File: src/rtl/pdu_io_port.sv
// pdu_io_port: CPU IO-bus responder for the debug unit.
// CPU stores drive the LEDs and the 8-digit hex display. Operator switch
// input, qualified by a rising edge on the `valid` switch, is latched for
// the CPU along with full/overrun status. A free-running cycle counter is
// also provided.
module pdu_io_port #(
  parameter int SCAN_BITS = 17
) (
  input  logic        clk,
  input  logic        rst,
  input  logic        valid,
  input  logic [4:0]  in,
  input  logic [7:0]  io_addr,
  input  logic [31:0] io_dout,
  input  logic        io_we,
  input  logic        io_rd,
  output logic [31:0] io_din,
  output logic [4:0]  out0,
  output logic        ready,
  output logic        ovf,
  output logic [2:0]  an,
  output logic [3:0]  seg
);

  // Word addresses (byte address >> 2)
  localparam logic [5:0] A_LED  = 6'h00;
  localparam logic [5:0] A_DISP = 6'h02;
  localparam logic [5:0] A_STAT = 6'h03;
  localparam logic [5:0] A_DATA = 6'h04;
  localparam logic [5:0] A_CNT  = 6'h05;

  logic [4:0]           out0_q,    out0_d;
  logic [31:0]          disp_q,    disp_d;
  logic [4:0]           in_data_q, in_data_d;
  logic                 in_full_q, in_full_d;
  logic                 ovf_q,     ovf_d;
  logic [31:0]          cnt_q,     cnt_d;
  logic [SCAN_BITS-1:0] scan_q,    scan_d;
  // [0]=s1, [1]=s2, [2]=s3: 2-FF synchronizer followed by an edge-detect delay
  logic [2:0]           vld_pipe_q, vld_pipe_d;

  logic [5:0] waddr;
  logic       rise, pop, full_after_pop;
  logic       wr_led, wr_disp, wr_stat, wr_cnt;

  // Byte-lane bits of the address are not decoded.
  logic unused_addr_lsb;
  assign unused_addr_lsb = ^io_addr[1:0];

  assign waddr   = io_addr[7:2];
  assign wr_led  = io_we && (waddr == A_LED);
  assign wr_disp = io_we && (waddr == A_DISP);
  assign wr_stat = io_we && (waddr == A_STAT);
  assign wr_cnt  = io_we && (waddr == A_CNT);
  assign pop     = io_rd && (waddr == A_DATA);

  assign rise           = vld_pipe_q[1] & ~vld_pipe_q[2];
  // A pop in the same cycle frees the slot before the new edge is considered.
  assign full_after_pop = in_full_q & ~pop;

  // Next-state logic for every register in the block.
  always_comb begin
    out0_d     = out0_q;
    disp_d     = disp_q;
    in_data_d  = in_data_q;
    in_full_d  = full_after_pop;
    ovf_d      = ovf_q;
    cnt_d      = cnt_q + 32'd1;
    scan_d     = scan_q + 1'b1;
    vld_pipe_d = {vld_pipe_q[1:0], valid};

    if (wr_led)  out0_d = io_dout[4:0];
    if (wr_disp) disp_d = io_dout;
    if (wr_cnt)  cnt_d  = io_dout;
    if (wr_stat && io_dout[1]) ovf_d = 1'b0;

    // A new edge either fills the slot or flags an overrun; set beats clear.
    if (rise) begin
      if (!full_after_pop) begin
        in_data_d = in;
        in_full_d = 1'b1;
      end else begin
        ovf_d = 1'b1;
      end
    end
  end

  // State registers with synchronous reset taking priority over all events.
  always_ff @(posedge clk) begin
    if (rst) begin
      out0_q     <= '0;
      disp_q     <= '0;
      in_data_q  <= '0;
      in_full_q  <= 1'b0;
      ovf_q      <= 1'b0;
      cnt_q      <= '0;
      scan_q     <= '0;
      vld_pipe_q <= '0;
    end else begin
      out0_q     <= out0_d;
      disp_q     <= disp_d;
      in_data_q  <= in_data_d;
      in_full_q  <= in_full_d;
      ovf_q      <= ovf_d;
      cnt_q      <= cnt_d;
      scan_q     <= scan_d;
      vld_pipe_q <= vld_pipe_d;
    end
  end

  // Zero-latency read mux; unmapped addresses read zero.
  always_comb begin
    io_din = '0;
    case (waddr)
      A_LED:   io_din = {27'b0, out0_q};
      A_DISP:  io_din = disp_q;
      A_STAT:  io_din = {30'b0, ovf_q, in_full_q};
      A_DATA:  io_din = {27'b0, in_data_q};
      A_CNT:   io_din = cnt_q;
      default: io_din = '0;
    endcase
  end

  assign out0  = out0_q;
  assign ready = ~in_full_q;
  assign ovf   = ovf_q;
  assign an    = scan_q[SCAN_BITS-1 -: 3];
  assign seg   = disp_q[{an, 2'b00} +: 4];

endmodule

File: config.mk
export PLATFORM = ihp-sg13g2
export DESIGN_NAME = pdu_io_port
export DESIGN_NICKNAME = d
export VERILOG_FILES = /design/src/rtl/pdu_io_port.sv
export SDC_FILE = /design/constraint.sdc
export NUM_CORES = 1
export LEC_CHECK = 0
export ABC_AREA = 1
export BUFFER_PORTS_ARGS = -buffer_cell sg13g2_buf_2
export CELL_PAD_IN_SITES_DETAIL_PLACEMENT = 1
export CELL_PAD_IN_SITES_GLOBAL_PLACEMENT = 1
export CORE_UTILIZATION = 42
export CTS_CLUSTER_SIZE = 6
export DETAILED_ROUTE_END_ITERATION = 8
export PLACE_DENSITY = 0.91
export RECOVER_POWER = 100
export SYNTH_ARGS = -nofsm -noshare
export SYNTH_HDL_FRONTEND = slang
export SYNTH_SLANG_ARGS = --single-unit
export TNS_END_PERCENT = 10
File: constraint.sdc
create_clock -name clk -period 4.12 [get_ports clk]
set_input_delay 0.412 -clock clk [delete_from_list [all_inputs] [get_ports clk]]
set_output_delay 0.412 -clock clk [all_outputs]
set_load 0.01 [all_outputs]
File: ihp-sg13g2_excerpts/config.mk
# From ihp-sg13g2/config.mk (excerpt)
# The design's config.mk overrides what is set with ?=.
export DONT_USE_CELLS += \
sg13g2_lgcp_1 \
sg13g2_sighold \
sg13g2_slgcp_1 \
sg13g2_dfrbp_2
export IO_PLACER_V ?= Metal2
export IO_PLACER_H ?= Metal3
export MIN_ROUTING_LAYER    ?= Metal2
export MAX_ROUTING_LAYER    ?= Metal5
File: ihp-sg13g2_excerpts/tech.lef
# From ihp-sg13g2/lef/sg13g2_tech.lef (excerpt)
LAYER Metal2
  TYPE ROUTING ;
  DIRECTION VERTICAL ;
  PITCH 0.48 ;
  WIDTH 0.20 ;
END Metal2
LAYER Metal3
  TYPE ROUTING ;
  DIRECTION HORIZONTAL ;
  PITCH 0.42 ;
  WIDTH 0.20 ;
END Metal3
LAYER Metal4
  TYPE ROUTING ;
  DIRECTION VERTICAL ;
  PITCH 0.48 ;
  WIDTH 0.20 ;
END Metal4
LAYER Metal5
  TYPE ROUTING ;
  DIRECTION HORIZONTAL ;
  PITCH 0.42 ;
  WIDTH 0.20 ;
END Metal5
# From ihp-sg13g2/lef/sg13g2_stdcell.lef (excerpt)
SITE CoreSite
  CLASS CORE ;
  SIZE 0.48 BY 3.78 ;
END CoreSite
File: ihp-sg13g2_excerpts/setRC.tcl
# From ihp-sg13g2/setRC.tcl (excerpt)
# Resistance in kohm and capacitance in pF, per um of wire. Final timing uses extracted values instead.
set_layer_rc -layer Metal2 -resistance 2.53519E-03 -capacitance 1.69121E-04
set_layer_rc -layer Metal3 -resistance 1.54329E-03 -capacitance 1.82832E-04
set_layer_rc -layer Metal4 -resistance 6.31424E-04 -capacitance 1.66454E-04
set_layer_rc -layer Metal5 -resistance 6.84051E-04 -capacitance 8.57431E-05
set_wire_rc -signal -resistance 2.07259E-03 -capacitance 1.73072E-04
set_wire_rc -clock -resistance 2.48603E-03 -capacitance 1.44812E-04
File: ihp-sg13g2_excerpts/cells.lib
/* An excerpt, not the whole library; the values are those that the flow read. Cells: for some kinds
   of gate, the type with the most instances after synthesis of the first run. It also covers part
   of the worst setup path after synthesis of the first run. Delay tables are given for some arcs of
   that path, cut to the rows and columns near its slews and loads. Everything else is left out. */
/* ihp-sg13g2/lib/sg13g2_stdcell_typ_1p20V_25C.lib */
library (sg13g2_stdcell_typ_1p20V_25C) {
  delay_model : table_lookup;
  capacitive_load_unit (1,pf);
  leakage_power_unit : "1pW";
  time_unit : "1ns";
  voltage_unit : "1V";
  nom_temperature : 25;
  nom_voltage : 1.2;
  operating_conditions (sg13g2_stdcell_typ_1p20V_25C) {
    process : 1;
    temperature : 25;
    voltage : 1.2;
  }
  lu_table_template (TIMING_DELAY_7x7ds1) {
    variable_1 : input_net_transition;
    variable_2 : total_output_net_capacitance;
  }
  cell (sg13g2_a21oi_1) {
    area : 9.072;
    cell_leakage_power : 114.477;
    pin (Y) {
      direction : "output";
      function : "!((A1*A2)+B1)";
    }
    pin (A1) {
      direction : "input";
      capacitance : 0.00301392;
      rise_capacitance : 0.00298592;
      fall_capacitance : 0.00304192;
    }
    pin (A2) {
      direction : "input";
      capacitance : 0.00304949;
      rise_capacitance : 0.00309582;
      fall_capacitance : 0.00300316;
    }
    pin (B1) {
      direction : "input";
      capacitance : 0.00287829;
      rise_capacitance : 0.0029488;
      fall_capacitance : 0.00280779;
    }
  }
  cell (sg13g2_dfrbpq_1) {
    area : 48.9888;
    cell_leakage_power : 510.516;
    pin (Q) {
      direction : "output";
      function : "IQ";
      timing () {
        related_pin : "CLK";
        timing_sense : non_unate;
        timing_type : rising_edge;
        cell_rise (TIMING_DELAY_7x7ds1) {
          index_1 ("0.0186, 0.0966");
          index_2 ("0.001, 0.0234, 0.039");
          values ( \
            "0.156312, 0.221556, 0.264872", \
            "0.193883, 0.259702, 0.303134" \
          );
        }
      }
    }
    pin (CLK) {
      direction : "input";
      capacitance : 0.00276968;
      rise_capacitance : 0.00296935;
      fall_capacitance : 0.00253673;
    }
    pin (D) {
      direction : "input";
      capacitance : 0.00141962;
      rise_capacitance : 0.00140953;
      fall_capacitance : 0.00142972;
    }
    pin (RESET_B) {
      direction : "input";
      capacitance : 0.00508666;
      rise_capacitance : 0.00509659;
      fall_capacitance : 0.00507838;
    }
    ff (IQ,IQN) {
      clear : "RESET_B'";
      clocked_on : "CLK";
      next_state : "D";
    }
  }
  cell (sg13g2_inv_1) {
    area : 5.4432;
    cell_leakage_power : 63.0032;
    pin (Y) {
      direction : "output";
      function : "!(A)";
    }
    pin (A) {
      direction : "input";
      capacitance : 0.00286745;
      rise_capacitance : 0.0029192;
      fall_capacitance : 0.00281571;
    }
  }
  cell (sg13g2_nand2_1) {
    area : 7.2576;
    cell_leakage_power : 81.2456;
    pin (Y) {
      direction : "output";
      function : "!(A*B)";
    }
    pin (A) {
      direction : "input";
      capacitance : 0.00288593;
      rise_capacitance : 0.00292764;
      fall_capacitance : 0.00284422;
    }
    pin (B) {
      direction : "input";
      capacitance : 0.00297812;
      rise_capacitance : 0.00309603;
      fall_capacitance : 0.0028602;
    }
  }
  cell (sg13g2_nand2b_2) {
    area : 14.5152;
    pin (Y) {
      direction : "output";
      function : "!(!A_N*B)";
      timing () {
        related_pin : "B";
        timing_sense : negative_unate;
        timing_type : combinational;
        cell_fall (TIMING_DELAY_7x7ds1) {
          index_1 ("0.0186, 0.0966");
          index_2 ("0.001, 0.0468, 0.078");
          values ( \
            "0.0274965, 0.129096, 0.195818", \
            "0.0485484, 0.170376, 0.237851" \
          );
        }
      }
    }
    pin (A_N) {
      direction : "input";
      capacitance : 0.00219968;
      rise_capacitance : 0.00223209;
      fall_capacitance : 0.00216728;
    }
    pin (B) {
      direction : "input";
      capacitance : 0.00561566;
      rise_capacitance : 0.00570838;
      fall_capacitance : 0.00552294;
    }
  }
  cell (sg13g2_nand3_1) {
    area : 9.072;
    pin (Y) {
      direction : "output";
      function : "!(A*B*C)";
      timing () {
        related_pin : "A";
        timing_sense : negative_unate;
        timing_type : combinational;
        cell_fall (TIMING_DELAY_7x7ds1) {
          index_1 ("0.0186, 0.0966, 0.174, 0.3294");
          index_2 ("0.001, 0.0234");
          values ( \
            "0.0439296, 0.180243", \
            "0.0694206, 0.217081", \
            "0.0856332, 0.252329", \
            "0.108146, 0.311207" \
          );
        }
      }
    }
    pin (A) {
      direction : "input";
      capacitance : 0.00287977;
      rise_capacitance : 0.00291574;
      fall_capacitance : 0.0028438;
    }
    pin (B) {
      direction : "input";
      capacitance : 0.00300949;
      rise_capacitance : 0.00311491;
      fall_capacitance : 0.00290407;
    }
    pin (C) {
      direction : "input";
      capacitance : 0.00297917;
      rise_capacitance : 0.00310025;
      fall_capacitance : 0.00285809;
    }
  }
  cell (sg13g2_nand4_1) {
    area : 10.8864;
    pin (Y) {
      direction : "output";
      function : "!(A*B*C*D)";
      timing () {
        related_pin : "A";
        timing_sense : negative_unate;
        timing_type : combinational;
        cell_fall (TIMING_DELAY_7x7ds1) {
          index_1 ("0.0186, 0.0966, 0.174");
          index_2 ("0.001, 0.0234");
          values ( \
            "0.0571422, 0.23621", \
            "0.0832838, 0.269501", \
            "0.101703, 0.302745" \
          );
        }
      }
    }
    pin (A) {
      direction : "input";
      capacitance : 0.00287103;
      rise_capacitance : 0.00290247;
      fall_capacitance : 0.00283958;
    }
    pin (B) {
      direction : "input";
      capacitance : 0.00301034;
      rise_capacitance : 0.00310698;
      fall_capacitance : 0.00291369;
    }
    pin (C) {
      direction : "input";
      capacitance : 0.00302907;
      rise_capacitance : 0.00313842;
      fall_capacitance : 0.00291972;
    }
    pin (D) {
      direction : "input";
      capacitance : 0.00299934;
      rise_capacitance : 0.00312127;
      fall_capacitance : 0.00287742;
    }
  }
  cell (sg13g2_nor2b_1) {
    area : 9.072;
    pin (Y) {
      direction : "output";
      function : "!(A+!B_N)";
      timing () {
        related_pin : "A";
        timing_sense : negative_unate;
        timing_type : combinational;
        cell_rise (TIMING_DELAY_7x7ds1) {
          index_1 ("0.0186, 0.0966");
          index_2 ("0.001, 0.0234");
          values ( \
            "0.035322, 0.168088", \
            "0.0582541, 0.20336" \
          );
        }
      }
    }
    pin (A) {
      direction : "input";
      capacitance : 0.00292348;
      rise_capacitance : 0.00299738;
      fall_capacitance : 0.00284958;
    }
    pin (B_N) {
      direction : "input";
      capacitance : 0.00226593;
      rise_capacitance : 0.00229613;
      fall_capacitance : 0.00223574;
    }
  }
  cell (sg13g2_nor2b_2) {
    area : 12.7008;
    pin (Y) {
      direction : "output";
      function : "!(A+!B_N)";
      timing () {
        related_pin : "A";
        timing_sense : negative_unate;
        timing_type : combinational;
        cell_rise (TIMING_DELAY_7x7ds1) {
          index_1 ("0.0966, 0.174");
          index_2 ("0.001, 0.0468");
          values ( \
            "0.0513053, 0.202243", \
            "0.0617032, 0.235822" \
          );
        }
      }
    }
    pin (A) {
      direction : "input";
      capacitance : 0.00567165;
      rise_capacitance : 0.00582798;
      fall_capacitance : 0.00551533;
    }
    pin (B_N) {
      direction : "input";
      capacitance : 0.00268047;
      rise_capacitance : 0.00272502;
      fall_capacitance : 0.00263592;
    }
  }
  cell (sg13g2_nor3_2) {
    area : 16.3296;
    pin (Y) {
      direction : "output";
      function : "!(A+B+C)";
      timing () {
        related_pin : "C";
        timing_sense : negative_unate;
        timing_type : combinational;
        cell_rise (TIMING_DELAY_7x7ds1) {
          index_1 ("0.0966, 0.174, 0.3294, 0.6408");
          index_2 ("0.001, 0.0468");
          values ( \
            "0.0695274, 0.282839", \
            "0.0837911, 0.313448", \
            "0.103388, 0.372808", \
            "0.131708, 0.469908" \
          );
        }
      }
    }
    pin (A) {
      direction : "input";
      capacitance : 0.00575969;
      rise_capacitance : 0.00569391;
      fall_capacitance : 0.00582547;
    }
    pin (B) {
      direction : "input";
      capacitance : 0.0057518;
      rise_capacitance : 0.00575015;
      fall_capacitance : 0.00575344;
    }
    pin (C) {
      direction : "input";
      capacitance : 0.00557185;
      rise_capacitance : 0.00574315;
      fall_capacitance : 0.00540054;
    }
  }
  cell (sg13g2_o21ai_1) {
    area : 9.072;
    cell_leakage_power : 126.64;
    pin (Y) {
      direction : "output";
      function : "!((A1+A2)*B1)";
    }
    pin (A1) {
      direction : "input";
      capacitance : 0.00337155;
      rise_capacitance : 0.00346418;
      fall_capacitance : 0.00327892;
    }
    pin (A2) {
      direction : "input";
      capacitance : 0.0033406;
      rise_capacitance : 0.00352754;
      fall_capacitance : 0.00315366;
    }
    pin (B1) {
      direction : "input";
      capacitance : 0.00320963;
      rise_capacitance : 0.00329962;
      fall_capacitance : 0.00311964;
    }
  }
}
---- Yosys cells after proc, flatten, opt, wreduce, memory -nomap -nowiden ----
Cells that the tools add are included.
word-level totals
  register bits ........................... 96
  input port bits ......................... 50
  output and inout bits ................... 46
  word-level logic and storage cells ...... 35
cells by class
  add/subtract/negate cells ............... 2
  eq/ne operators ......................... 4
  shift operators ......................... 1
  multiplexer cells ....................... 6
  bitwise gates (word level) .............. 6
  reduce and logical (&&, ||, !) cells .... 8
operators by type and width
  cell                     count
  $pmux W32 S5             1
  $add A32 B1 Y32 const B  1
  $mux W32                 1
  $shiftx A32 B6 Y4        1
  $add A17 B1 Y17 const B  1
  $eq A6 B2 Y1 const B     2
  $eq A6 B3 Y1 const B     2
  $logic_and A1 B1 Y1      6
  $logic_not A6 Y1         1
  $mux W1                  4
  $not A1 Y1               4
  $and A1 B1 Y1            2
  $reduce_and A2 Y1        1

---- Logic depth before layout (Yosys ltp) ----
Gate-level depths: netlist of the first run.
  depth after elaboration ................. 6
  gate-level depth with buffers ........... 29
  depth with buffers taken out ............ 29

---- Least setup slack after synthesis of the first run ----
No wires, ideal clock.
  kind .................................... reg-to-reg
  from .................................... register cnt_q[0]
  to ...................................... register cnt_q[31]
  library setup time ...................... 120 ps
  data arrival time ....................... 2359 ps
  required time ........................... 4000 ps
  path slack .............................. 1641 ps
  stages on the path, launching flop included .. 16
  path buffers ............................ 0
  period minus slack after synthesis ...... 2479 ps
  cell sequence ........................... dfrbpq_1 nand3_1 nor3_2 nand4_1 nor3_2 nand4_1 nor3_2 nand4_1 nor3_2 nand4_1 nor3_2 nand3_1 nor2b_2 nand2b_2 nor2b_1 nor2b_1
on the way
  word-level cells in the longest chain between the ends .. 2
RTL lines
  element                 line  text
  start, declared         37    logic [31:0] cnt_q, cnt_d;
  start signal, assigned  105   cnt_q <= cnt_d;
  $add A32 B1 Y32         68    cnt_d = cnt_q + 32'd1;
  $mux W32                74    if (wr_cnt) cnt_d = io_dout;
Every way passes these cells.
A chain may end at the register's enable or synchronous reset.

---- Worst setup path after layout of the first run ----
  from .................................... register cnt_q[1]
  to ...................................... register cnt_q[31]
The elaborated chain is that of the path after synthesis.

---- Use of the excerpt's cells after synthesis of the first run ----
cells by type
  cell              count  area of all instances (µm²)
  o21ai_1           111    1007.0
  a21oi_1           100    907.2
  dfrbpq_1          96     4702.9
  nand2_1           88     638.7
  inv_1             84     457.2
  nand4_1           12     130.6
  nor2b_1           7      63.5
  nor3_2            5      81.6
  nand3_1           5      45.4
  nand2b_2          1      14.5
  nor2b_2           1      12.7
  other types (11)  122    1122.7
  all cells         632    9184.1

---- Slew, load and delay along the worst setup path after synthesis of the first run ----
No wires, ideal clock.
launch
  kind .................................... reg-to-reg
  launch clock arrival .................... 0.0000 ns
arcs
  cell      timing arc  transitions  input slew (ns)  fanout  load (pF)  arc delay (ns)  output arrival (ns)
  dfrbpq_1  CLK->Q      rise->rise   0.0000           5       0.0144     0.1862          0.1862
  nand3_1   A->Y        rise->fall   0.0685           3       0.0136     0.1411          0.3273
  nor3_2    C->Y        fall->rise   0.1386           4       0.0139     0.1397          0.4670
  nand4_1   A->Y        rise->fall   0.1367           3       0.0136     0.2021          0.6691
  nor3_2    C->Y        fall->rise   0.1932           4       0.0132     0.1488          0.8178
  nand4_1   A->Y        rise->fall   0.1404           3       0.0136     0.2034          1.0212
  nor3_2    C->Y        fall->rise   0.1936           4       0.0132     0.1488          1.1700
  nand4_1   A->Y        rise->fall   0.1405           3       0.0136     0.2034          1.3734
  nor3_2    C->Y        fall->rise   0.1937           4       0.0128     0.1469          1.5203
  nand4_1   A->Y        rise->fall   0.1383           4       0.0165     0.2278          1.7481
  nor3_2    C->Y        fall->rise   0.2218           7       0.0220     0.2008          1.9489
  nand3_1   A->Y        rise->fall   0.1945           3       0.0134     0.1838          2.1327
  nor2b_2   A->Y        fall->rise   0.1563           1       0.0057     0.0767          2.2094
  nand2b_2  B->Y        rise->fall   0.0646           1       0.0022     0.0430          2.2524
  nor2b_1   B_N->Y      fall->fall   0.0289           1       0.0028     0.0678          2.3202
  nor2b_1   A->Y        fall->rise   0.0236           1       0.0014     0.0392          2.3594
at the end point
  data arrival time ....................... 2.3594 ns
  required time ........................... 4.0004 ns
  path slack .............................. 1.6410 ns

==> flow_results.org, run 1 <==
** Clocking
- Clock-pin slew was measured on the worst setup and hold paths at roughly 0.030 ns.
- Hold repair after CTS inserted 0 buffers.
- Number of buffers inserted to repair setup after CTS :: 0
- Clock tree synthesis selected as its root buffer the cell sg13g2_buf_8.
- The clock net in this run drives a total of 96 sinks.
- TritonCTS built the clock tree.
- Counting along the longest clock path gives a buffer depth of 2.
- Max H-tree Level :: 4
- TritonCTS created 17 clock buffers.
- Clock insertion delay at the later pin of the skew report :: 0.30 ns
- Number of resized instances in the post-cts repair step :: 0

** Timing
- Slew at the pin with the worst max-slew slack :: ~0.40 ns
- Dividing the final minimum period by the clock period gives between 80% and 90%.
- Aggregate negative setup slack :: 0 ns
- Setup repair after global routing left no endpoint under its margin.
- The number of pins exceeding their max-slew limit in the final report was 0.
- Fmax :: 289 MHz
- For the final database, setup skew stands at between 0.004 and 0.005 ns.
- Normalized max-slew margin :: between 80 and 90%
- The worst path needs 3.46 ns of the cycle, external delays included.
- Number of max-fanout violations in the final report :: 1
- Hold is met by between 0.2 and 0.3 ns.
- Setup-failing EPs final :: 0
- The final number of hold-violating endpoints came to 0.

** Yosys
- sg13g2_dfrbpq_1 takes more of the synthesized area than any other cell.
- The commonest cells after synthesis are sg13g2_o21ai_1, sg13g2_a21oi_1, sg13g2_dfrbpq_1, sg13g2_nand2_1, sg13g2_inv_1.
- The number of different library cells used by synthesis comes to 22.
- In the post-synthesis netlist, the cell with the most instances is sg13g2_o21ai_1.
- Counting flops and latches in the post-synthesis netlist gives 96.
- Seq/Total Area, Yosys :: between 50% and 60%
- In the post-synthesis netlist, the biggest area contributors are sg13g2_dfrbpq_1, sg13g2_o21ai_1, sg13g2_a21oi_1.
- For this run, the number of Yosys warnings is 1.
- Syn Std Cell Area :: approximately 0.009 sq mm
- Synthesis produced a netlist whose cell count is 632.
- Per-instance average area after synthesis :: 14.5 sq um
- Dominant synthesized flop cell :: sg13g2_dfrbpq_1
- The share of synthesized area in the top cell type comes to between 50 and 60%.

** Die
- Die Width :: approximately 180 um
- From bottom edge to top edge, the die measures 183 um.
- The flow inserted 0 tap cells.
- After floorplanning, the core was divided into 38 placement rows.
- Once the floorplan was initialized, standard cells occupied 43.4% of the core.
- Core area :: 0.0212 sq mm
- Floorplan die area :: 0.0334 sq mm
- 96 I/O pins were placed.

** Place
- Summing all placed instances gives a cell area of 0.0108 sq mm.
- Once detailed placement completed, the half-perimeter wirelength came to around 18000 um.
- Placer congestion estimate :: roughly 0.48
- Number of buffers inserted by port buffering :: just over 90

** Drt
- In this run, the number of DRC markers left after iteration 0 of detailed routing was 210.
- Drc violations :: 0
- After detailed routing, the total wire length is 21600 um.
- The routed layout has 4807 vias.
- The pre-antenna-repair detailed-routing pass consisted of 4 iterations.
- After detailed routing, the average wire length per cell comes to roughly 26 um.
- In the routed layout, each cell is associated on average with a via count of 5.68.
- In this run the remaining antenna-violating nets after routing total 0.

** Worst hold path
- In this run the worst hold path is classified as register to register.

** Global route
- Largest net degree at the start of global routing :: 17
- In the global route stage, overall resource usage came out at 8.76%.
- The first global-routing pass estimated approximately 34000 um of wire.
- Number of global-route vias before repair :: just under 5000
- Initial antenna violation count :: 0
- Overall overflow remaining after global route :: 0

** Worst setup path
- Kind of start point of the critical path :: register
- Startpoint-to-endpoint class of the critical path :: register to register
- Reg-to-reg setup timing slack :: between 0.6 and 0.7 ns
- Critical Path End Type :: register
- Critical path peak fanout :: 7
- Arrival time at the worst endpoint :: about 3.6 ns
- Data on the critical path is required at its endpoint by approximately 4.3 ns.

** Flow run
- MaxCap Viol Count :: 0

** Cells and area
- Counting the fill cells in the layout gives 1537.
- For this run, the post-layout net count is 898.
- The post-route netlist has just over 8% of its cells at a drive strength greater than 1.
- The finished cells cover 0.0114 sq mm.
- The number of antenna diodes in the final layout is 0.
- From synthesis to final layout, the design area changed by 24.6%.

** Power and ir drop
- The worst-case IR drop observed on VDD is 3.63 mV.
- Power, Total :: approximately 2.2 mW
- Leakage power summed over all cells :: approximately 570 nW
- Power density over the cells :: roughly 190 mW/mm^2

** Status
- Violations in the final reports :: fanout limit
- The run finished, with violations left.
kinds of logic after synthesis:
group / count (synthesis) / synth area share [%]
other cells: 1 / 0.0790
flops: 96 / 51.2
compound gates: 222 / 22.2
buf+inv: 124 / 8.14
simple gates: 169 / 15.3
xor+xnor: 20 / 3.16
per-stage QoR:
| step | cells | setup slack [ns] | utilization (%) |
|---|---|---|---|
| 2_1_floorplan | 727 | 1.64 | - |
| 3_3_place_gp | 829 | 1.13 | 50.9 |
| 3_5_place_dp | 829 | 0.880 | 50.9 |
| 4_1_cts | 846 | 0.856 | 54.5 |
| 5_1_grt | 846 | 0.366 | 54.0 |
| 6_report | 846 | 0.658 | 54.0 |
per-layer routing:
metal	up-vias	global-route usage, %	wire [um]
Metal4	0	0.161	916
Metal1	2507	-	-
Metal2	2173	24.6	12600
Metal5	-	0	0
Metal3	127	11.8	8150
power by group:
| part | total, mW | switching (mW) | internal [mW] |
|---|---|---|---|
| registers | 1.28 | 0.00505 | 1.28 |
| clock network | 0.860 | 0.278 | 0.581 |
| logic | 0.0747 | 0.0492 | 0.0254 |
| total | 2.22 | 0.333 | 1.88 |
state kept, by name, indices dropped and copies added (netlist names):
| signal | count |
|---|---|
| cnt_q | 32 |
| out0 | 5 |
| vld_pipe_q | 3 |
| scan_q | 17 |
| in_full_q | 1 |
| in_data_q | 5 |
| disp_q | 32 |
| ovf | 1 |
cells in the final DEF (no fill, tap or decap):
master	count
sg13g2_nor2_1	23
sg13g2_nor3_2	4
sg13g2_nor3_1	18
sg13g2_nand2b_2	1
sg13g2_xnor2_1	18
sg13g2_buf_1	96
sg13g2_dfrbpq_1	96
sg13g2_a21oi_1	100
sg13g2_and2_1	1
sg13g2_nand3_1	5
sg13g2_tiehi	96
sg13g2_nand2_1	88
sg13g2_or2_2	1
sg13g2_nor2b_2	1
sg13g2_buf_2	46
sg13g2_a21o_1	1
sg13g2_nand4_1	12
sg13g2_buf_16	16
sg13g2_a22oi_1	10
sg13g2_o21ai_1	111
sg13g2_inv_1	84
sg13g2_nand2b_1	8
sg13g2_xor2_1	2
sg13g2_nor2b_1	7
sg13g2_buf_8	1
cell type report:
cell class,instances,area (sq um),share of cell area [%]
sequential,96,4700,41.1
multi-input combinational,411,3720,32.5
timing repair buffer,142,1110,9.74
tie,96,697,6.09
inverter,84,457,4.00
clock buffer,17,749,6.55
critical path, cell delays in order, from the launching register on:
cell and delay [ns]:
sg13g2_dfrbpq_1 0.21, sg13g2_nand3_1 0.19, sg13g2_nor3_2 0.20, sg13g2_nand4_1 0.29, sg13g2_nor3_2 0.21, sg13g2_nand4_1 0.25, sg13g2_nor3_1 0.32, sg13g2_nand4_1 0.33
sg13g2_nor3_2 0.19, sg13g2_nand4_1 0.30, sg13g2_nor3_2 0.30, sg13g2_nand3_1 0.25, sg13g2_nor2b_2 0.09, sg13g2_nand2b_2 0.05, sg13g2_nor2b_1 0.07, sg13g2_nor2b_1 0.05
path summary, 6_finish.rpt:
path                                      end           from  cells past startpoint
worst max-delay path                cnt_q[31]       cnt_q[1]                     15
worst min-delay path            vld_pipe_q[1]  vld_pipe_q[0]                      1
worst max register to register      cnt_q[31]       cnt_q[1]                     15
worst min register to register  vld_pipe_q[1]  vld_pipe_q[0]                      1
Power figures use the tool's default switching activity.
==> run 2: changes to the inputs <==
ABC_AREA = 0   (was 1)
PLACE_DENSITY = 0.89   (was 0.91)
clock period = 3.25 ns   (was 4.12 ns; I/O delays follow)
==> run 2 against run 1 <==
  * The flow still finishes with violations (fanout limit)
  * Power is 27% higher
  * Synthesized cell count is 4.0% lower
  * Clock power grew 27%
  * Via count up 0.71%
  * Setup slack better by 0.40 ns
  * Die area grew 4.2%
  * Area after synthesis is 5.3% higher
==> flow_results.org, run 2 <==
** Clocking
- The clock latency on the worst-skew pair is 0.30 ns (about the same).
- Clock tree synthesis selected as its root buffer the cell sg13g2_buf_8.
- Clock-pin transition on the worst setup and hold timing paths :: 0.03 ns (about the same)
- Number of buffers inserted to repair setup after CTS :: 0 (unchanged)
- The number of resized instances in the post-cts repair step is 0 (unchanged).
- The number of buffers inserted during clock tree synthesis is 17 (unchanged).
- The maximum buffer depth of the clock tree came to 2 (unchanged).
- Number of sinks driven by the clock tree :: 96 (unchanged)
- The number of levels the H-tree was split into came to 4 (unchanged).
- Number of buffers added to fix hold violations after cts :: 0 (unchanged)
- TritonCTS built the clock tree.

** Place
- The count of placed standard cells including taps is 791 (-4.6%).
- The number of buffers inserted by port buffering is 93 (unchanged).
- The half-perimeter wire length after placement is 18800 um (+7.4%).
- Total placed instance area :: 0.0111 sq mm (+3.4%)
- The routability congestion estimate from global placement came to 0.507 (+5.4%).

** Worst setup path
- By instance count, the cell type seen most on the critical path is sg13g2_buf_1.
- Number of buffer and inverter stages on the critical path :: 6 (+6)
- The maximum fanout count along the critical path came to 8 (+1).
- The required time of the worst setup path came to 2.92 ns (-1.37 ns).
- Critical Path End Type :: output pin
- Among all stages on the critical path, the largest delay is contributed by sg13g2_nor3_1.
- The signal on the critical path passes through buf_1 > or4_1 > nor3_1 > buf_1 > buf_1 > buf_1 > a22oi_1 > inv_1 > buf_1.
- The worst setup path is launched from an input pin.
- Kind of cell adding the most delay to the critical path :: buffers and inverters
- Reg-to-reg setup timing slack :: 1.27 ns (+0.61 ns)
- By startpoint and endpoint, the worst setup path is classified as input pin to output pin.
- Arrival time at the worst endpoint :: 1.87 ns (-1.76 ns)
- The maximum single-stage delay on the critical path was 0.38 ns (+0.05 ns).

** Timing
- The number of max-fanout violations in the final report came to 1 (unchanged).
- Static timing analysis puts the maximum clock frequency at between 400 and 500 MHz.
- The final number of hold-violating endpoints is 0 (unchanged).
- In the finished design, the share of the clock period the worst path needs comes to about two thirds.
- Final max-slew violation count :: 0 (unchanged)
- Setup repair after global routing missed its margin :: no
- The final number of setup-violating endpoints is 0 (unchanged).
- Normalized max-slew margin :: 72.4% (-12 points)
- Setup Skew :: 0.00823 ns (+0.00357 ns)
- Final worst path period need :: between 2 and 2.5 ns
- The measured slew at the worst slew-check pin was 0.693 ns (+0.293 ns).
- Aggregate negative setup slack :: 0 ns (unchanged)

** Cells and area
- Antenna fix cells :: 0 (unchanged)
- Final Cell Area :: 0.0118 sq mm (+2.9%)
- Compared with the post-synthesis result, the final layout area differs by 21.8%.
- The final non-filler cell total is 808 (-4.5%).
- The largest registers in the layout are cnt_q (32), disp_q (32), scan_q (17).
- The library cell used most frequently in the layout, excluding fill and tap cells, is sg13g2_nand2_1.
- End-of-flow core utilization :: 52.8% (-1.2 points)
- The net count reported at finish came to 860 (-4.2%).
- The share of post-route cells with drive strength above 1 came to 8.04% (-0.23 points).
- Commonest cells after routing, fill and taps aside :: sg13g2_nand2_1, sg13g2_dfrbpq_1, sg13g2_tiehi

** Drt
- Routed wl Metal3 :: 9540 um (+17%)
- The wire length after detailed routing was 23800 um (+10%).
- DR vias/cell :: 5.99 (+5.4%)
- Wire length on Metal4 :: 759 um (-17%)
- The DRC violation count after routing is 0 (unchanged).
- The iteration count of the initial detailed-routing pass was 4 (unchanged).
- The count of vias placed by the detailed router came to 4841 (+0.71%).
- Drt initial violations :: 328 (+56%)
- The mean routed wirelength per cell is 29.5 um (+15%).
- The highest metal layer carrying signal wires in the routed design is Metal4.
- Metal2 layer wirelength in the final routing :: 13500 um (+7.6%)
- The post-detailed-route count of antenna-violating nets was 0 (unchanged).

** Flow run
- The number of max-cap violations is 0 (unchanged).

** Yosys
- sg13g2_dfrbpq_1 takes more of the synthesized area than any other cell.
- Top-count cell post-synth :: sg13g2_nand2_1
- Proportion of netlist area held by the largest area contributor :: 48.7% (-2.6 points)
- Per-instance average area after synthesis :: 15.9 sq um (+9.6%)
- The number of library cell types mapped by synthesis came to 34 (+55%).
- After synthesis, the cell types taking the most area are sg13g2_dfrbpq_1, sg13g2_nand2_1, sg13g2_a21oi_1.
- The proportion of synthesized chip area in sequential cells is 48.7% (-2.6 points).
- The count of synthesis-stage warnings from yosys was 1 (unchanged).
- Among all flip-flop cells after synthesis, the most frequent one is sg13g2_dfrbpq_1.
- The number of instances in the synthesized netlist was 607 (-4.0%).
- The register bit total from synthesis came to 96 (unchanged).
- Sorting the synthesized cells by how often they occur yields sg13g2_nand2_1, sg13g2_dfrbpq_1, sg13g2_a21oi_1, sg13g2_buf_1, sg13g2_inv_1.
- Syn Std Cell Area :: 0.00967 sq mm (+5.3%)

** Power and ir drop
- Part of the total power dissipated in the clock network :: 38.8% (about the same)
- The total power per unit cell area came to 240 mW/mm^2 (+24%).
- The peak ir drop on the vdd network was 5.65 mV (+56%).
- The static power due to leakage is 617 nW (+9.1%).
- Design internal power :: 2.39 mW (+27%)
- Proportion of power drawn by flip-flops and latches :: 57.8% (about the same)
- The relative contribution of combinational cells to total power is 3.4% (about the same).
- The switching portion of total power was 15.2% (+0.24 points).
- Sw power :: 0.430 mW (+29%)
- Power, Total :: 2.82 mW (+27%)

** Die
- Io pins :: 96 (unchanged)
- Cell row count :: 39 (+2.6%)
- Tap Count :: 0 (unchanged)
- The floorplan die width is 187 um (+2.1%).
- Die height :: 187 um (+2.1%)
- The initial cell density of the core came to 43.4% (about the same).
- The die outline area is 0.0349 sq mm (+4.2%).
- The core area is 0.0223 sq mm (+5.3%).

** Global route
- The initial antenna violation count is 0 (unchanged).
- The first-pass GRT wire length was 36300 um (+8.1%).
- Number of global-route vias before repair :: 5063 (+2.5%)
- The total track usage was 9.27% (+0.51 points).
- The pin count of the biggest net entering global routing came to 17 (unchanged).
- The overflow left after global routing was 0 (unchanged).

** Status
- The run finished, with violations left.
- The final reports fail on fanout limit.

** Worst hold path
- Hold crit path type :: input pin to register
-- run 2: changes by cell type in the layout (fill, tap and decap cells not counted), moves of 8 or more --
cell / change
sg13g2_mux4_1: +8
sg13g2_nor2_1: +15
sg13g2_mux2_1: +11
sg13g2_inv_1: -44
sg13g2_a22oi_1: +20
sg13g2_nand2_1: +10
sg13g2_and2_1: +10
sg13g2_nand3_1: +13
sg13g2_xor2_1: +20
sg13g2_a21oi_1: -33
sg13g2_o21ai_1: -84
-- run 2: final timing paths --
path | startpoint | end | depth (start not counted)
max reg2reg | scan_q[0] | scan_q[16] | 5
min | valid | vld_pipe_q[0] | 2
max | io_addr[6] | io_din[8] | 9
min reg2reg | vld_pipe_q[0] | vld_pipe_q[1] | 1
-- run 2: kinds of logic after synthesis --
group / count (synthesis) / share of synthesized area [%]
flops: 96 / 48.7
other cells: 1 / 0.0751
compound gates: 126 / 12.5
xor+xnor: 43 / 6.46
mux: 19 / 5.22
simple gates: 234 / 20.9
buf+inv: 88 / 6.14
-- run 2: power by group through the flow --
stage	Combinational, mW	Sequential [mW]	Clock, mW
floorplan	0.0516	1.64	0
global placement	0.0866	1.64	0
detailed placement	0.0903	1.65	0
CTS	0.0921	1.63	1.11
global route	0.105	1.63	1.15
finish	0.0949	1.63	1.09
-- run 2: metal layers --
layer   global-route usage [%]  vias up
Metal1                       -     2462
Metal2                    24.6     2270
Metal3                    13.5      109
Metal4                   0.180        0
Metal5                       0        -
-- run 2: area by class of cell --
class                   count  area [sq um]
fillers                  1590         10500
tie cells                  96           697
flip-flops and latches     96          4700
repair buffers            137          1070
clock buffers              17           749
inverters                  40           218
multi-input cells         422          4330
-- run 2: worst reg2reg max path, stage delays in order, from the launching register on --
cell             delay, ns
sg13g2_dfrbpq_1       0.23
sg13g2_nand4_1        0.30
sg13g2_nor4_1         0.65
sg13g2_nand4_1        0.38
sg13g2_or3_1          0.22
sg13g2_a21oi_1        0.08
-- run 2: stage by stage --
step	hold slack (ns)	setup WS, ns
after global placement	0.251	1.29
after global routing	0.163	0.908
after detailed placement	0.255	1.25
after CTS	0.172	1.25
final	0.187	1.06
after floorplan	0.246	1.74
==> run 3: changes to the inputs <==
CORE_UTILIZATION = 41   (was 42)
PLACE_DENSITY = 0.9   (was 0.89)
clock period = 2 ns   (was 3.25 ns; I/O delays follow)
==> run 3 against run 2 <==
  * Setup slack lost 0.77 ns
  * The flow still finishes with violations (fanout limit)
  * Via count about the same
  * Core utilization is 1.8 points lower
  * First-iteration DRC count decreased by 18%
  * Clock skew is 0.0026 ns lower
  * Sequential share of layout area down 0.14 points
  * Register-to-register slack worse by 0.91 ns
==> flow_results.org, run 3 (synthesis gave the netlist of run 2 again) <==
** Drt
- Drc violations :: 0 (unchanged)
- DRT Wirelength :: 23400 um (-2.0%)
- The iteration count of the initial detailed-routing pass came to 4 (unchanged).
- The post-detailed-route count of antenna-violating nets is 0 (unchanged).
- Via count :: 4838 (-0.062%)
- DR vias/cell :: 5.94 (-0.92%)
- The violation count after the first detailed-routing iteration was 268 (-18%).
- Detailed-route wire length per cell :: 28.7 um (-2.8%)
- Wire length on Metal4 :: 841 um (+11%)
- Metal2 layer wirelength in the final routing :: 13000 um (-4.2%)
- The detailed-routed wire length on Metal3 was 9550 um (about the same).

** Worst setup path
- Walking the worst path, the cells encountered are buf_1 > or4_1 > nor3_1 > buf_1 > buf_1 > a22oi_1 > inv_1 > buf_1.
- Critical Path End Type :: output pin
- Startpoint of the most critical setup path :: io_addr[6]
- Master of the slowest instance on the critical path :: sg13g2_nor3_1
- Kind of start point of the critical path :: input pin
- Startpoint-to-endpoint class of the critical path :: input pin to output pin
- The maximum single-stage delay on the critical path was 0.34 ns (-0.04 ns).
- The required time of the worst setup path came to 1.80 ns (-1.12 ns).
- Cell seen most often among critical-path stages :: sg13g2_buf_1
- The maximum fanout count along the critical path came to 7 (-1).
- The startpoint identified for the worst register-to-register timing path is cnt_q[5].
- The arrival time of the worst setup path came to 1.51 ns (-0.36 ns).

** Status
- The run finished, with violations left.
- The checks that failed: fanout limit.

** Flow run
- The number of max-cap violations is 0 (unchanged).

** Clocking
- Number of sinks driven by the clock tree :: 96 (unchanged)
- Number of buffers inserted to repair setup after CTS :: 0 (unchanged)
- The number of resized instances in the post-cts repair step was 0 (unchanged).
- Clock insertion delay at the later pin of the skew report :: 0.30 ns (about the same)
- Clock Root Buffer :: sg13g2_buf_8
- The count of hold buffers inserted by post-cts repair is 0 (unchanged).
- The clock-pin slew of the registers on the worst-case setup and hold paths was 0.03 ns (about the same).
- TritonCTS built the clock tree.
- The number of levels the H-tree was split into is 4 (unchanged).
- Number of buffers added by the clock tree synthesis step :: 17 (unchanged)
- The maximum buffer depth of the clock tree came to 2 (unchanged).

** Die
- Cell row count :: 40 (+2.6%)
- Core area :: 0.0232 sq mm (+3.9%)
- Die height :: 189 um (+0.98%)
- The initial cell density of the core came to 41.8% (-1.6 points).
- Tap Count :: 0 (unchanged)
- Die Width :: 189 um (+0.98%)
- Io pins :: 96 (unchanged)
- Floorplan die area :: 0.0356 sq mm (+2.0%)

** Timing
- Setup repair after global routing left no endpoint under its margin.
- Fmax :: slightly below 600 MHz
- The number of pins exceeding their max-slew limit in the final report was 0 (unchanged).
- The final critical path takes up between 80% and 90% of the cycle.
- The worst path needs around 1.7 ns of the cycle, external delays included.
- Final Hold Vio Count :: 0 (unchanged)
- Slew at the pin with the worst max-slew slack :: 0.518 ns (-0.174 ns)
- The clock skew came to 0.00565 ns (-0.00259 ns).
- The sum of negative setup slack is 0 ns (unchanged).
- The number of max-fanout violations in the final report came to 1 (unchanged).
- Setup-failing EPs final :: 0 (unchanged)
- The remaining max-slew budget at the tightest pin was 79.3% (+7.0 points).

** Power and ir drop
- The switching portion of total power is 15.2% (-0.038 points).
- Proportion of power drawn by flip-flops and latches :: 57.9% (about the same)
- Comb power frac :: 3.3% (about the same)
- The total power per unit cell area came to 388 mW/mm^2 (+62%).
- The peak ir drop on the vdd network is 5.80 mV (+2.6%).
- The internal portion of total power is 3.88 mW (+63%).
- Sw power :: 0.697 mW (+62%)
- The clock network fraction of total power is 38.8% (about the same).
- The static power due to leakage is 677 nW (+9.6%).

** Cells and area
- Nets :: 867 (+0.81%)
- The share of post-route cells with drive strength above 1 came to 7.85% (-0.19 points).
- Commonest cells after routing, fill and taps aside :: sg13g2_buf_1, sg13g2_nand2_1, sg13g2_dfrbpq_1, sg13g2_tiehi, sg13g2_a21oi_1
- Most common cell after layout, fill and taps aside :: sg13g2_buf_1
- Fill count :: 1634 (+2.8%)
- In the final layout, the registers with the most flip-flops are cnt_q (32), disp_q (32), scan_q (17).
- Relative to the synthesized area, the layout overhead comes to 22.2%.
- The number of inserted diodes is 0 (unchanged).
- The core occupancy in the finished layout was 51.0% (-1.8 points).

** Worst hold path
- The tightest min-delay check is of the input pin to register type.
- The worst hold path begins at valid.

** Global route
- First-pass GRT wire length :: 36500 um (+0.59%)
- Global Route Usage Sum :: 9.01% (-0.27 points)
- The initial antenna violation count came to 0 (unchanged).
- The overflow left after global routing was 0 (unchanged).
- The number of global-route vias before repair was 5069 (+0.12%).
- The pin count of the biggest net entering global routing is 17 (unchanged).

** Place
- The number of buffers inserted by port buffering was 93 (unchanged).
- Placer congestion estimate :: 0.526 (+3.7%)
- HPWL reported at the end of detailed placement :: 18600 um (-1.2%)
==> run 3: cell count changes in the layout (fill, tap and decap cells not counted), sizes merged <==
cell	before	now
buf	154	161
==> run 3: power by group through the flow <==
stage               registers (mW)  logic [mW]  clock network (mW)
floorplan                     2.67      0.0838                   0
detailed placement            2.67       0.149                   0
global placement              2.67       0.143                   0
CTS                           2.65       0.150                1.79
global route                  2.65       0.172                1.87
finish                        2.65       0.153                1.78
==> run 3: final cells by class <==
type | instances | area (sq um) | area share, %
multi-input combinational | 422 | 4320 | 36.6
sequential | 96 | 4700 | 39.8
timing repair buffer | 144 | 1120 | 9.52
clock buffer | 17 | 749 | 6.34
inverter | 40 | 218 | 1.84
tie | 96 | 697 | 5.90
==> run 3: per-stage QoR <==
| step | cells | instance area [sq um] | worst slack [ns] | power [mW] | hold slack, ns |
|---|---|---|---|---|---|
| after floorplan | 702 | 10400 | 0.718 | 2.75 | 0.246 |
| after detailed placement | 798 | 11200 | 0.354 | 2.82 | 0.264 |
| final | 815 | 11800 | 0.288 | 4.58 | 0.0553 |
| after global routing | 815 | 11800 | 0.114 | 4.69 | 0.0481 |
| after global placement | 798 | 11200 | 0.397 | 2.82 | 0.255 |
| after CTS | 815 | 11900 | 0.331 | 4.60 | 0.0453 |
==> run 3: worst max-delay path, delay by kind of cell <==
kind | cells | cell delay (ns)
buffers and inverters | 5 | 0.64
and+or+nand+nor | 2 | 0.58
AOI/OAI and AO/OA | 1 | 0.09
==> run 3: final timing paths <==
path	end	slack, ns	cells after the start
worst min register to register	vld_pipe_q[1]	0.27	1
worst min-delay path	vld_pipe_q[0]	0.06	2
worst max register to register	cnt_q[16]	0.36	5
worst max-delay path	io_din[30]	0.29	8
==> run 3: layer usage <==
layer / vias up / global-route usage (%) / share of wire [%]
Metal3: 122 / 12.9 / 41
Metal1: 2474 / - / -
Metal2: 2242 / 24.3 / 55
Metal5: - / 0 / 0
Metal4: 0 / 0.251 / 3.6
